`src/rtl/data_mem_pkg.sv`:
```
// data_mem_pkg
// Shared definitions for the data memory controller: the controller state
// encoding, the memory Size/RW bus encodings and the byte sign-extension
// helper used when returning byte loads.
// Ports: none (package).
// Optional feature macro MEM_CTRL_SPLIT_EN is consumed by data_mem_ctrl,
// not by this package.

package data_mem_pkg;

    // Controller sequencing states. One state per memory bus phase.
    typedef enum logic [2:0] {
        IDLE,
        SETUP,
        STROBE,
        RELEASE,
        WAIT,
        CAPTURE,
        RESP
    } state_t;

    // Memory Size encoding: one byte or one 32-bit big-endian word.
    localparam logic SIZE_BYTE = 1'b0;
    localparam logic SIZE_WORD = 1'b1;

    // Memory RW encoding. The memory writes whenever RW is high.
    localparam logic RW_READ  = 1'b0;
    localparam logic RW_WRITE = 1'b1;

    // Widen a loaded byte to 32 bits, replicating bit 7 only for signed loads.
    function automatic logic [31:0] sext_byte(input logic [7:0] b, input logic sgn);
        return {{24{b[7] & sgn}}, b};
    endfunction

endpackage

```
`src/rtl/data_mem_ctrl.sv`:
```
// data_mem_ctrl
// Load/store master for the byte-addressed data memory. Takes one request at
// a time from the MEM stage, sequences the memory strobes so that RW is high
// for exactly one cycle with address/data/size already stable, and returns
// load data (zero- or sign-extended) through a valid/ready response.
//
// Ports:
//   clk, rst_n                      clock, synchronous active-low reset
//   req_valid/req_ready             request handshake (ready only in IDLE)
//   req_write, req_size, req_signed request kind: store, word, sign-extend
//   req_addr, req_wdata             byte address and store data
//   rsp_valid/rsp_ready             response handshake, held until taken
//   rsp_rdata, rsp_err              load data (0 for stores), reject flag
//   mem_a, mem_di, mem_size         memory Address, DataIn, Size
//   mem_rw, mem_e, mem_do           memory RW, Enable, DataOut
//
// Optional feature: define MEM_CTRL_SPLIT_EN to run misaligned word accesses
// as four sequential byte accesses instead of rejecting them.

module data_mem_ctrl
    import data_mem_pkg::*;
#(
    parameter int ADDR_W  = 8,
    parameter int DATA_W  = 32,
    parameter int RD_WAIT = 1
) (
    input  logic              clk,
    input  logic              rst_n,
    input  logic              req_valid,
    output logic              req_ready,
    input  logic              req_write,
    input  logic              req_size,
    input  logic              req_signed,
    input  logic [ADDR_W-1:0] req_addr,
    input  logic [DATA_W-1:0] req_wdata,
    output logic              rsp_valid,
    input  logic              rsp_ready,
    output logic [DATA_W-1:0] rsp_rdata,
    output logic              rsp_err,
    output logic [ADDR_W-1:0] mem_a,
    output logic [DATA_W-1:0] mem_di,
    input  logic [DATA_W-1:0] mem_do,
    output logic              mem_size,
    output logic              mem_rw,
    output logic              mem_e
);

`ifdef MEM_CTRL_SPLIT_EN
    localparam logic SPLIT_EN = 1'b1;
`else
    localparam logic SPLIT_EN = 1'b0;
`endif

    // Highest address at which a whole word still fits inside the memory.
    localparam logic [ADDR_W-1:0] LAST_WORD_ADDR = ADDR_W'((2 ** ADDR_W) - 4);
    // WAIT counts down from this value to zero, giving RD_WAIT-1 cycles.
    localparam logic [1:0] WAIT_LOAD = 2'(RD_WAIT - 2);

    state_t      r_state;
    logic        r_write;
    logic        r_signed;
    logic        r_split;
    logic [1:0]  r_byteCnt;
    logic [1:0]  r_waitCnt;
    logic [31:0] r_wdata;

    logic w_misaligned;
    logic w_reject;
    logic w_split;

    // A word that runs past the end of memory is always rejected; a
    // misaligned word is rejected unless the split feature can break it
    // into byte accesses.
    assign w_misaligned = (req_addr[1:0] != 2'b00);
    assign w_reject     = (req_size == SIZE_WORD) &&
                          ((req_addr > LAST_WORD_ADDR) || (w_misaligned && !SPLIT_EN));
    assign w_split      = (req_size == SIZE_WORD) && w_misaligned;

    // Whole controller: state, byte counter, read-wait counter, store data
    // shift register and every output are registered here so the memory
    // bus never glitches. mem_rw is raised only on the SETUP->STROBE edge
    // and dropped on the next edge, so address/data/size are always settled
    // a cycle before and held a cycle after the write. For split accesses
    // the store data shifts left one byte per access so the next byte to
    // send is always in [23:16] after the first; load bytes shift into
    // rsp_rdata from the right, which leaves them big-endian after four.
    always_ff @(posedge clk) begin
        if (!rst_n) begin
            r_state   <= IDLE;
            req_ready <= 1'b1;
            mem_rw    <= RW_READ;
            mem_e     <= 1'b0;
            mem_a     <= '0;
            mem_di    <= '0;
            mem_size  <= SIZE_BYTE;
            rsp_valid <= 1'b0;
            rsp_rdata <= '0;
            rsp_err   <= 1'b0;
            r_write   <= 1'b0;
            r_signed  <= 1'b0;
            r_split   <= 1'b0;
            r_byteCnt <= 2'd0;
            r_waitCnt <= 2'd0;
            r_wdata   <= '0;
        end else begin
            case (r_state)
                IDLE: begin
                    if (req_valid) begin
                        req_ready <= 1'b0;
                        rsp_rdata <= '0;
                        r_write   <= req_write;
                        r_signed  <= req_signed;
                        r_split   <= w_split;
                        r_byteCnt <= 2'd0;
                        r_wdata   <= req_wdata;
                        if (w_reject) begin
                            rsp_err   <= 1'b1;
                            rsp_valid <= 1'b1;
                            r_state   <= RESP;
                        end else begin
                            rsp_err <= 1'b0;
                            mem_a   <= req_addr;
                            mem_e   <= 1'b1;
                            mem_rw  <= RW_READ;
                            if (w_split) begin
                                mem_size <= SIZE_BYTE;
                                mem_di   <= {24'h0, req_wdata[31:24]};
                            end else begin
                                mem_size <= req_size;
                                mem_di   <= req_wdata;
                            end
                            r_state <= SETUP;
                        end
                    end
                end
                SETUP: begin
                    if (r_write) begin
                        mem_rw  <= RW_WRITE;
                        r_state <= STROBE;
                    end else if (RD_WAIT > 1) begin
                        r_waitCnt <= WAIT_LOAD;
                        r_state   <= WAIT;
                    end else begin
                        r_state <= CAPTURE;
                    end
                end
                STROBE: begin
                    mem_rw  <= RW_READ;
                    r_state <= RELEASE;
                end
                RELEASE: begin
                    if (r_split && (r_byteCnt != 2'd3)) begin
                        r_byteCnt <= r_byteCnt + 2'd1;
                        mem_a     <= mem_a + 1'b1;
                        mem_di    <= {24'h0, r_wdata[23:16]};
                        r_wdata   <= {r_wdata[23:0], 8'h00};
                        r_state   <= SETUP;
                    end else begin
                        mem_e     <= 1'b0;
                        rsp_valid <= 1'b1;
                        r_state   <= RESP;
                    end
                end
                WAIT: begin
                    if (r_waitCnt == 2'd0) begin
                        r_state <= CAPTURE;
                    end else begin
                        r_waitCnt <= r_waitCnt - 2'd1;
                    end
                end
                CAPTURE: begin
                    if (r_split) begin
                        rsp_rdata <= {rsp_rdata[23:0], mem_do[7:0]};
                        if (r_byteCnt != 2'd3) begin
                            r_byteCnt <= r_byteCnt + 2'd1;
                            mem_a     <= mem_a + 1'b1;
                            r_state   <= SETUP;
                        end else begin
                            mem_e     <= 1'b0;
                            rsp_valid <= 1'b1;
                            r_state   <= RESP;
                        end
                    end else begin
                        rsp_rdata <= (mem_size == SIZE_WORD) ? mem_do
                                                             : sext_byte(mem_do[7:0], r_signed);
                        mem_e     <= 1'b0;
                        rsp_valid <= 1'b1;
                        r_state   <= RESP;
                    end
                end
                RESP: begin
                    if (rsp_ready) begin
                        rsp_valid <= 1'b0;
                        rsp_err   <= 1'b0;
                        mem_e     <= 1'b0;
                        req_ready <= 1'b1;
                        r_state   <= IDLE;
                    end
                end
                default: begin
                    r_state <= IDLE;
                end
            endcase
        end
    end

endmodule

```
`config.mk`:
```
export PLATFORM = ihp-sg13g2
export DESIGN_NAME = data_mem_ctrl
export DESIGN_NICKNAME = d
export VERILOG_FILES = /design/src/rtl/data_mem_pkg.sv /design/src/rtl/data_mem_ctrl.sv
export SDC_FILE = /design/constraint.sdc
export NUM_CORES = 1
export LEC_CHECK = 0
export ABC_AREA = 1
export BUFFER_PORTS_ARGS = -buffer_cell sg13g2_buf_2
export CAP_MARGIN = 20
export CORE_MARGIN = 22
export CORE_UTILIZATION = 50
export CTS_CLUSTER_SIZE = 6
export DETAILED_ROUTE_END_ITERATION = 7
export PLACE_DENSITY = 0.77
export RECOVER_POWER = 100
export SLEW_MARGIN = 15
export SYNTH_ARGS = -nofsm -noshare
export SYNTH_HDL_FRONTEND = slang
export SYNTH_SLANG_ARGS = --single-unit
```
`constraint.sdc`:
```
create_clock -name clk -period 1.58 [get_ports clk]
set_input_delay 0.237 -clock clk [delete_from_list [all_inputs] [get_ports clk]]
set_output_delay 0.237 -clock clk [all_outputs]
set_load 0.01 [all_outputs]
```
# After elaboration in Yosys (flattened, before gate mapping)
# Cells that the tools add are included.
# totals
regBits	112
ramBits	0
n_memories	0
inputBits	79
latchBits	0
rom_bits	0
elab_cells	123
# classes
n_eq_ne	18
order_cmp	1
add_sub_neg	3
bitwise	3
mux	56
multipliers	0
shift	0
reduce_logical	26
n_div	0
# op_table
operator	count
2-to-1 mux 32 bit	7
case mux 32 bit (2 select lines)	2
2-to-1 mux 24 bit	2
case mux 24 bit (2 select lines)	1
2-to-1 mux 8 bit	5
2-to-1 mux 3 bit	8
case mux 8 bit (3 select lines)	1
inequality test 2 bit, second input constant	11
case mux 3 bit (7 select lines)	1
2-to-1 mux 1 bit	19
AND reduction 6 bit	3
AND reduction 3 bit	4
== test 3 bit, second input constant	3
adder 8 x 1 -> 8 bit, second input constant	1
> comparator 8 bit, second input constant	1
2-to-1 mux 2 bit	4
case mux 1 bit (4 select lines)	2
AND reduction 4 bit	2
nonzero test 2 bit	4
== test 3 x 2 -> 1 bit, second input constant	2
case mux 2 bit (3 select lines)	1
AND reduction 2 bit	3
nonzero test 3 bit	2
AND reduction 5 bit	1
other kinds (13)	17

# Longest topological paths before layout
# Gate-level depths: netlist of the first run.
# depth
ltp_word	6
mapped_depth	12
depth_no_buf	10

# Worst setup path before layout of the first run
# Ideal clock, no wire load.
# synth_timing
path_type	register to register
from	reg r_state[1]
to	reg mem_di[27]
stages_incl_launch_ff	12
t_required_ns	1.456
setup_time_ns	0.124
slack_ns	0.432
t_arrival_ns	1.025
cell_sequence	dfrbpq_1 buf_8 nand3_1 buf_4 nor2_2 nor2_2 nor2_2 buf_8 inv_4 buf_4 a22oi_1 nor2_1
# synth_between
elab_chain_len	3
elab_cells_between_ends	8
cone_classes	4 x eq/ne; 1 x mux; 3 x reduce/logical
# synth_rtl
element	line_no	rtl
from (decl)	data_mem_ctrl.sv:59	state_t r_state;
from (signal assigned)	data_mem_ctrl.sv:89	r_state <= IDLE;
from (signal assigned)	data_mem_ctrl.sv:119	r_state <= RESP;
from (signal assigned)	data_mem_ctrl.sv:132	r_state <= SETUP;
== test 3 x 2 -> 1 bit / zero test 3 bit (equally long branches)	data_mem_ctrl.sv:106	case (r_state)
inequality test 2 bit (no source line) / nonzero test 2 bit (equally long branches)	--	
AND reduction 4 bit (no source line)	--	
to (signal assigned)	data_mem_ctrl.sv:127	mem_di <= {24'h0, req_wdata[31:24]};
to (signal assigned)	data_mem_ctrl.sv:130	mem_di <= req_wdata;
to (signal assigned)	data_mem_ctrl.sv:155	mem_di <= {24'h0, r_wdata[23:16]};
to (decl)	data_mem_ctrl.sv:41	output logic [DATA_W-1:0] mem_di,
# Parallel ways exist; a longest one is shown, timed or not.
# A chain may end at the register's enable or synchronous reset.

# Worst setup path after layout of the first run
# layout_timing
from	reg r_state[1]
to	reg mem_di[11]
# The elaborated chain is that of the path after synthesis.

==> results.py, run 1 <==
metrics = {
    "routing": {
        "drc": 0,
        "drt_pass1_iterations": 7,
        "wl_mm": 24.3,
        "ant_nets": 0,
        "drt_iter0_markers": 306,
        "wl_per_cell_um": 25.5,
        "routed-via-count": 5380,
        "viasPerCell": 5.66,
    },
    "sta": {
        "slew_headroom": 0.881,
        "fmax_mhz": 693,
        "worst_pin_slew_ns": 0.297,
        "setup_slack_ns": 0.137,
        "rsz0062_at_grt": "no",
        "drv_slew": 0,
        "finalSetupTns_ns": 0,
        "fin_crit_sh": 0.913,
        "fin_skew_ns": 0.00665,
        "period_minus_slack_ns": 1.44,
        "fanout_violations": 1,
        "finalHoldViolCount": 0,
        "finalSetupViolations": 0,
    },
    "cts": {
        "cts_tree": "done",
        "cts_buffer_depth": 2,
        "clkSlewWorstSetupHoldPaths_ns": 0.03,
        "h-tree-depth": 4,
        "cts_buffers": 17,
        "insertion_delay_ns": 0.30,
        "cts_sinks": 112,
        "root_buffer": "buf_8",
    },
    "synthesis": {
        "syn_area_mm2": 0.0101,
        "synth.most_common_cell": "a21oi_1",
        "synth_largest_area_cell": "dfrbpq_1",
        "synth_top_area_frac": 0.542,
        "avgSynthCellArea_um2": 15.7,
        "yosys-top-cells-area": "dfrbpq_1 (54%), a21oi_1 (11%), nand2_1 (7.3%), o21ai_1 (4.9%), a22oi_1 (4.3%)",
        "yosys_warnings": 1,
        "synth_common_cells": "a21oi_1 (124), dfrbpq_1 (112), nand2_1 (102)",
        "synth-seq-cells": 112,
        "yosys.cell_types.count": 27,
        "synthFlopType": "dfrbpq_1",
        "yosysSeqAreaShare": 0.542,
        "synthCells": 643,
    },
    "grt": {
        "grt_pass1_vias": 5539,
        "grt_pass1_wl_mm": 37.2,
        "grt.total_usage": 0.0946,
        "metal4_usage": 0.00145,
        "overflow": 0,
        "metal2_usage": 0.246,
        "antenna_found_initial": 0,
        "busiest_layer": "Metal2",
        "use_metal3": 0.144,
        "grt_start_max_net_pins": 17,
    },
    "power_and_ir_drop": {
        "power_uw": 9050,
        "p_per_area_mw_per_mm2": 697,
        "p_comb_frac": 0.225,
        "power.share.clock": 0.253,
        "max-vdd-ir-drop_uv": 51500,
        "power.switching_uw": 2340,
        "p_seq_frac": 0.522,
        "intPower_uw": 6710,
        "p_leak_uw": 0.483,
        "switching_share": 0.258,
    },
    "setup_path": {
        "reg2reg_to": "mem_di[11]",
        "crit_fanout": 8,
        "cp_slowest_cell": "dfrbpq_1",
        "cp.arrival_ns": 1.61,
        "path_delay_family": "buffers and inverters",
        "cp_cell_sequence": "inv_2 -> nand3_1 -> nor2_2 -> buf_1 -> buf_1 -> buf_1 -> nand3_1 -> a21oi_1",
        "ff2ff_setup_slack_ns": 0.14,
        "path_buf_inv": 4,
        "r2r-start": "r_state[1]",
        "critical_path.max_stage_delay_ns": 0.23,
        "startpoint_type": "flip-flop",
        "critPathKind": "reg -> reg",
        "cp_common_cell": "buf_1",
        "cp.required_ns": 1.75,
        "ff2ff_path_depth": 8,
        "endpoint_kind": "flip-flop",
    },
    "floorplanning": {
        "die_h_um": 186,
        "core.rowCount": 37,
        "core-area_mm2": 0.0199,
        "dieWidth_um": 186,
        "pin_count": 157,
        "start_util": 0.509,
        "die-area_mm2": 0.0347,
        "taps": 0,
    },
    "min_path": {
        "hold_class": "in -> reg",
        "min_from": "req_wdata[19]",
        "whs_path_depth": 3,
        "worstHoldEndpoint": "r_wdata[19]",
    },
    "job": {
        "drv_cap": 0,
    },
    "final_layout": {
        "syn_to_final_growth_pct": 28.3,
        "n_antenna_cell": 0,
        "drive_gt1_frac": 0.116,
        "nets": 1031,
    },
    "place": {
        "place.gp.congestion": 0.569,
        "place_ws_ns": 0.120,
        "io_buffers": 156,
        "place_hpwl_mm": 20.2,
    },
    "run_status": {
        "outcome": "finished, violations left",
        "violations": "fanout limit",
    },
}
-- metrics by stage --
stage | hold slack [ns] | instance area [um^2] | std cells | util
6_report | 0.130 | 13000 | 950 | 0.654
3_5_place_dp | 0.280 | 12400 | 932 | 0.624
2_1_floorplan | 0.250 | 10900 | 754 | -
4_1_cts | 0.108 | 13100 | 949 | 0.661
3_3_place_gp | 0.260 | 12400 | 932 | 0.624
5_1_grt | 0.104 | 13000 | 950 | 0.654
-- metal layers --
| metal | wire, um | up-vias |
|---|---|---|
| Metal4 | 819 | 0 |
| Metal2 | 13100 | 2430 |
| Metal1 | - | 2814 |
| Metal3 | 10300 | 136 |
| Metal5 | 0 | - |
-- flip-flops by register name, indices dropped and copies added (netlist names) --
register   flops
mem_di        32
rsp_rdata     32
r_wdata       24
mem_a          8
r_state        3
r_byteCnt      2
r_waitCnt      2
mem_e          1
mem_rw         1
mem_size       1
r_signed       1
r_split        1
r_write        1
req_ready      1
rsp_err        1
rsp_valid      1
-- power by group through the flow --
stage	registers [uW]	clock network [uW]	logic, uW
after CTS	4730	2320	2100
after floorplan	4750	0	1410
after detailed placement	4770	0	2090
after global routing	4760	2420	2280
after global placement	4750	0	2030
final	4730	2290	2040
-- repair_timing --
| action | 4_1_cts | 5_1_grt |
|---|---|---|
| setup endpoints to repair | 0 | 17 |
| hold buffers | 0 | 0 |
| resized for setup | 0 | 3 |
| setup buffers | 0 | 1 |
-- tightest hold or removal path: cells and delay by family --
kind                   cells  cell delay [ns]
buffers and inverters      1             0.06
AO/OA/AOI/OAI              1             0.05
AND/OR/NAND/NOR            1             0.04
-- cell usage in the layout (no fill, tap or decap), types with 2 or more instances in the layout --
cell type and instances:
inv_1 20, nand2_1 104, buf_1 148, nor2b_1 8, dfrbpq_1 112, inv_4 2
nand4_1 2, nand3_1 34, inv_2 3, buf_2 81, o21ai_1 55, nor3_1 8
a22oi_1 40, a21oi_1 126, a21o_1 8, nand2b_1 4, nor2_1 54, tiehi 112
buf_16 16, nand3b_1 2, nor2_2 5
-- worst max-delay path by stage --
stage / start / end / slack, ns / cells past startpoint
2_1_floorplan: r_state[1] / mem_di[27] / 0.43 / 11
3_3_place_gp: r_state[0] / rsp_rdata[10] / 0.20 / 8
3_5_place_dp: r_state[0] / mem_di[22] / 0.12 / 8
4_1_cts: r_state[0] / mem_di[22] / 0.10 / 8
5_1_grt: r_state[0] / mem_di[11] / 0.02 / 8
6_report: r_state[1] / mem_di[11] / 0.14 / 8
-- logic make-up after synthesis --
kind of cell / Yosys count / synth area share
AND/OR/NAND/NOR: 224 / 0.176
flip-flops: 112 / 0.542
buffers and inverters: 75 / 0.0620
AO/OA/AOI/OAI: 230 / 0.218
XOR/XNOR: 1 / 0.00143
other: 1 / 0.000717
-- layout make-up --
cell class,instances,area [um^2]
repair buffers,229,1810
fillers,1088,6880
multi-input cells,455,3980
inverters,25,152
clock buffers,17,749
tie cells,112,813
flip-flops and latches,112,5490
Power figures use the tool's default switching activity.
==> inputs of run 2 (changes only) <==
--- a/config.mk
+++ b/config.mk
@@ -8,11 +8,13 @@
 export ABC_AREA = 1
 export BUFFER_PORTS_ARGS = -buffer_cell sg13g2_buf_2
 export CAP_MARGIN = 20
+export CELL_PAD_IN_SITES_DETAIL_PLACEMENT = 1
+export CELL_PAD_IN_SITES_GLOBAL_PLACEMENT = 1
 export CORE_MARGIN = 22
-export CORE_UTILIZATION = 50
+export CORE_UTILIZATION = 45
 export CTS_CLUSTER_SIZE = 6
 export DETAILED_ROUTE_END_ITERATION = 7
-export PLACE_DENSITY = 0.77
+export PLACE_DENSITY_LB_ADDON = 0.1
 export RECOVER_POWER = 100
 export SLEW_MARGIN = 15
 export SYNTH_ARGS = -nofsm -noshare
==> constraint.sdc (replaced) <==
create_clock -name clk -period 1.7 [get_ports clk]
set_input_delay 0.255 -clock clk [delete_from_list [all_inputs] [get_ports clk]]
set_output_delay 0.255 -clock clk [all_outputs]
set_load 0.01 [all_outputs]
==> run 2 against run 1 <==
Effect of this change:
- the run still ends with fanout limit unresolved
- total power is 6.3% lower
- count of clock-buffer cells in the layout unchanged
- combinational power shrank 5%
- critical path type unchanged
==> results.py, run 2 (synthesis results as in run 1) <==
metrics = {
    "run_status": {
        "outcome": "finished, violations left",
        "violations": "fanout limit",
    },
    "job": {
        "drv_cap": 0,
    },
    "final_layout": {
        "top_regs": "mem_di x32, rsp_rdata x32, r_wdata x24",
        "fin_cells": 948,
        "fillers": 1574,
        "nets": 1029,
        "n_antenna_cell": 0,
        "drive_gt1_frac": 0.118,
        "fin_util": 0.588,
        "final_common_cell": "buf_1",
        "layout_common_cells": "buf_1 (144), a21oi_1 (126), dfrbpq_1 (112), tiehi (112), nand2_1 (103)",
        "syn_to_final_growth_pct": 28.3,
    },
    "min_path": {
        "hold_class": "in -> reg",
        "min_from": "req_addr[0]",
        "whs_path_depth": 3,
        "worstHoldEndpoint": "mem_a[0]",
    },
    "sta": {
        "fin_crit_sh": 0.875,
        "slew_headroom": 0.877,
        "finalHoldViolCount": 0,
        "worst_pin_slew_ns": 0.308,
        "finalSetupViolations": 0,
        "fmax_mhz": 672,
        "setup_slack_ns": 0.212,
        "period_minus_slack_ns": 1.49,
        "whs_ns": 0.144,
        "rsz0062_at_grt": "no",
        "fanout_violations": 1,
        "finalSetupTns_ns": 0,
        "fin_skew_ns": 0.00609,
        "drv_slew": 0,
    },
    "cts": {
        "clkSlewWorstSetupHoldPaths_ns": 0.03,
        "cts_tree": "done",
        "cts_sinks": 112,
        "cts_setup_buffers": 0,
        "cts_buffers": 17,
        "h-tree-depth": 4,
        "ctsHoldBuffers": 0,
        "insertion_delay_ns": 0.30,
        "root_buffer": "buf_8",
        "cts_buffer_depth": 2,
    },
    "floorplanning": {
        "start_util": 0.458,
        "taps": 0,
        "die-area_mm2": 0.0376,
        "pin_count": 157,
        "die_h_um": 194,
        "core.rowCount": 39,
        "core-area_mm2": 0.0221,
        "dieWidth_um": 194,
    },
    "setup_path": {
        "r2r-start": "r_state[2]",
        "critical_path.max_stage_delay_ns": 0.20,
        "path_buf_inv": 2,
        "cp.arrival_ns": 1.67,
        "cp.required_ns": 1.88,
        "startpoint_type": "flip-flop",
        "endpoint_kind": "flip-flop",
        "critPathKind": "reg -> reg",
        "path_delay_family": "simple AND/OR/NAND/NOR gates",
        "crit_fanout": 8,
        "ff2ff_setup_slack_ns": 0.21,
        "cp_slowest_cell": "dfrbpq_1",
        "ff2ff_path_depth": 9,
        "reg2reg_to": "mem_a[7]",
        "cp_cell_sequence": "inv_1 -> nand3_1 -> nor2_2 -> inv_1 -> nand2_1 -> nand2_2 -> nor2_1 -> a21oi_1 -> nor2_1",
    },
    "routing": {
        "drt_iter0_markers": 288,
        "ant_nets": 0,
        "drt_pass1_iterations": 4,
        "drc": 0,
        "routed-via-count": 5400,
        "wl_mm": 26.7,
        "viasPerCell": 5.70,
        "wl_per_cell_um": 28.2,
    },
    "grt": {
        "grt_start_max_net_pins": 17,
        "grt.total_usage": 0.0970,
        "antenna_found_initial": 0,
        "grt_pass1_wl_mm": 40.9,
        "overflow": 0,
        "grt_pass1_vias": 5773,
    },
    "power_and_ir_drop": {
        "p_per_area_mw_per_mm2": 653,
        "max-vdd-ir-drop_uv": 11100,
        "p_leak_uw": 0.533,
    },
    "place": {
        "io_buffers": 156,
        "place.gp.congestion": 0.576,
        "place_ws_ns": 0.129,
        "place_hpwl_mm": 21.9,
        "dp.cells": 931,
    },
}
[run 2: cell types whose count changed in the layout (fill, tap and decap cells not counted), sizes merged]
cell / change
buf: -2
[run 2: area by class of cell]
cell class	instances	area [um^2]	share of cell area
tie	112	813	0.0626
sequential	112	5490	0.423
clock buffer	17	749	0.0577
inverter	25	151	0.0116
timing repair buffer	227	1800	0.139
multi-input combinational	455	3980	0.307
[run 2: worst max-delay path by stage]
| stage | slack (ns) | end | from | depth (start not counted) |
|---|---|---|---|---|
| 2_1_floorplan | 0.55 | mem_di[27] | r_state[1] | 11 |
| 3_3_place_gp | 0.29 | rsp_rdata[11] | req_valid | 8 |
| 3_5_place_dp | 0.13 | mem_di[20] | r_state[0] | 8 |
| 4_1_cts | 0.11 | mem_di[20] | r_state[0] | 8 |
| 5_1_grt | 0.06 | mem_a[7] | r_state[2] | 9 |
| 6_report | 0.21 | mem_a[7] | r_state[2] | 9 |
[run 2: through the flow]
| stage | total power [uW] | area (um^2) |
|---|---|---|
| finish | 8480 | 13000 |
| global route | 8900 | 13000 |
| CTS | 8590 | 13100 |
| detailed placement | 6420 | 12400 |
| global placement | 6330 | 12400 |
| floorplan | 5720 | 10900 |
[run 2: timing repair]
action | in CTS | in global routing
gates resized for setup | 0 | 4
endpoints found under the hold margin | 0 | 0
endpoints found under the setup margin | 0 | 12
[run 2: report_power, final]
group / internal (uW) / total [uW] / switching, uW
clock: 1410 / 2140 / 731
sequential: 4190 / 4400 / 207
combinational: 643 / 1940 / 1300
total: 6240 / 8480 / 2240
[run 2: tightest hold or removal path: cells and delay by family]
kind / cells / cell delay (ns)
buffers and inverters: 1 / 0.06
AO/OA/AOI/OAI: 1 / 0.05
AND/OR/NAND/NOR: 1 / 0.04
[run 2: metal layers]
| metal | wire length [um] | global-route usage | vias up |
|---|---|---|---|
| Metal2 | 15000 | 0.257 | 2528 |
| Metal3 | 11000 | 0.143 | 65 |
| Metal4 | 693 | 0.00157 | 0 |
| Metal1 | - | - | 2807 |
| Metal5 | 0 | 0 | - |
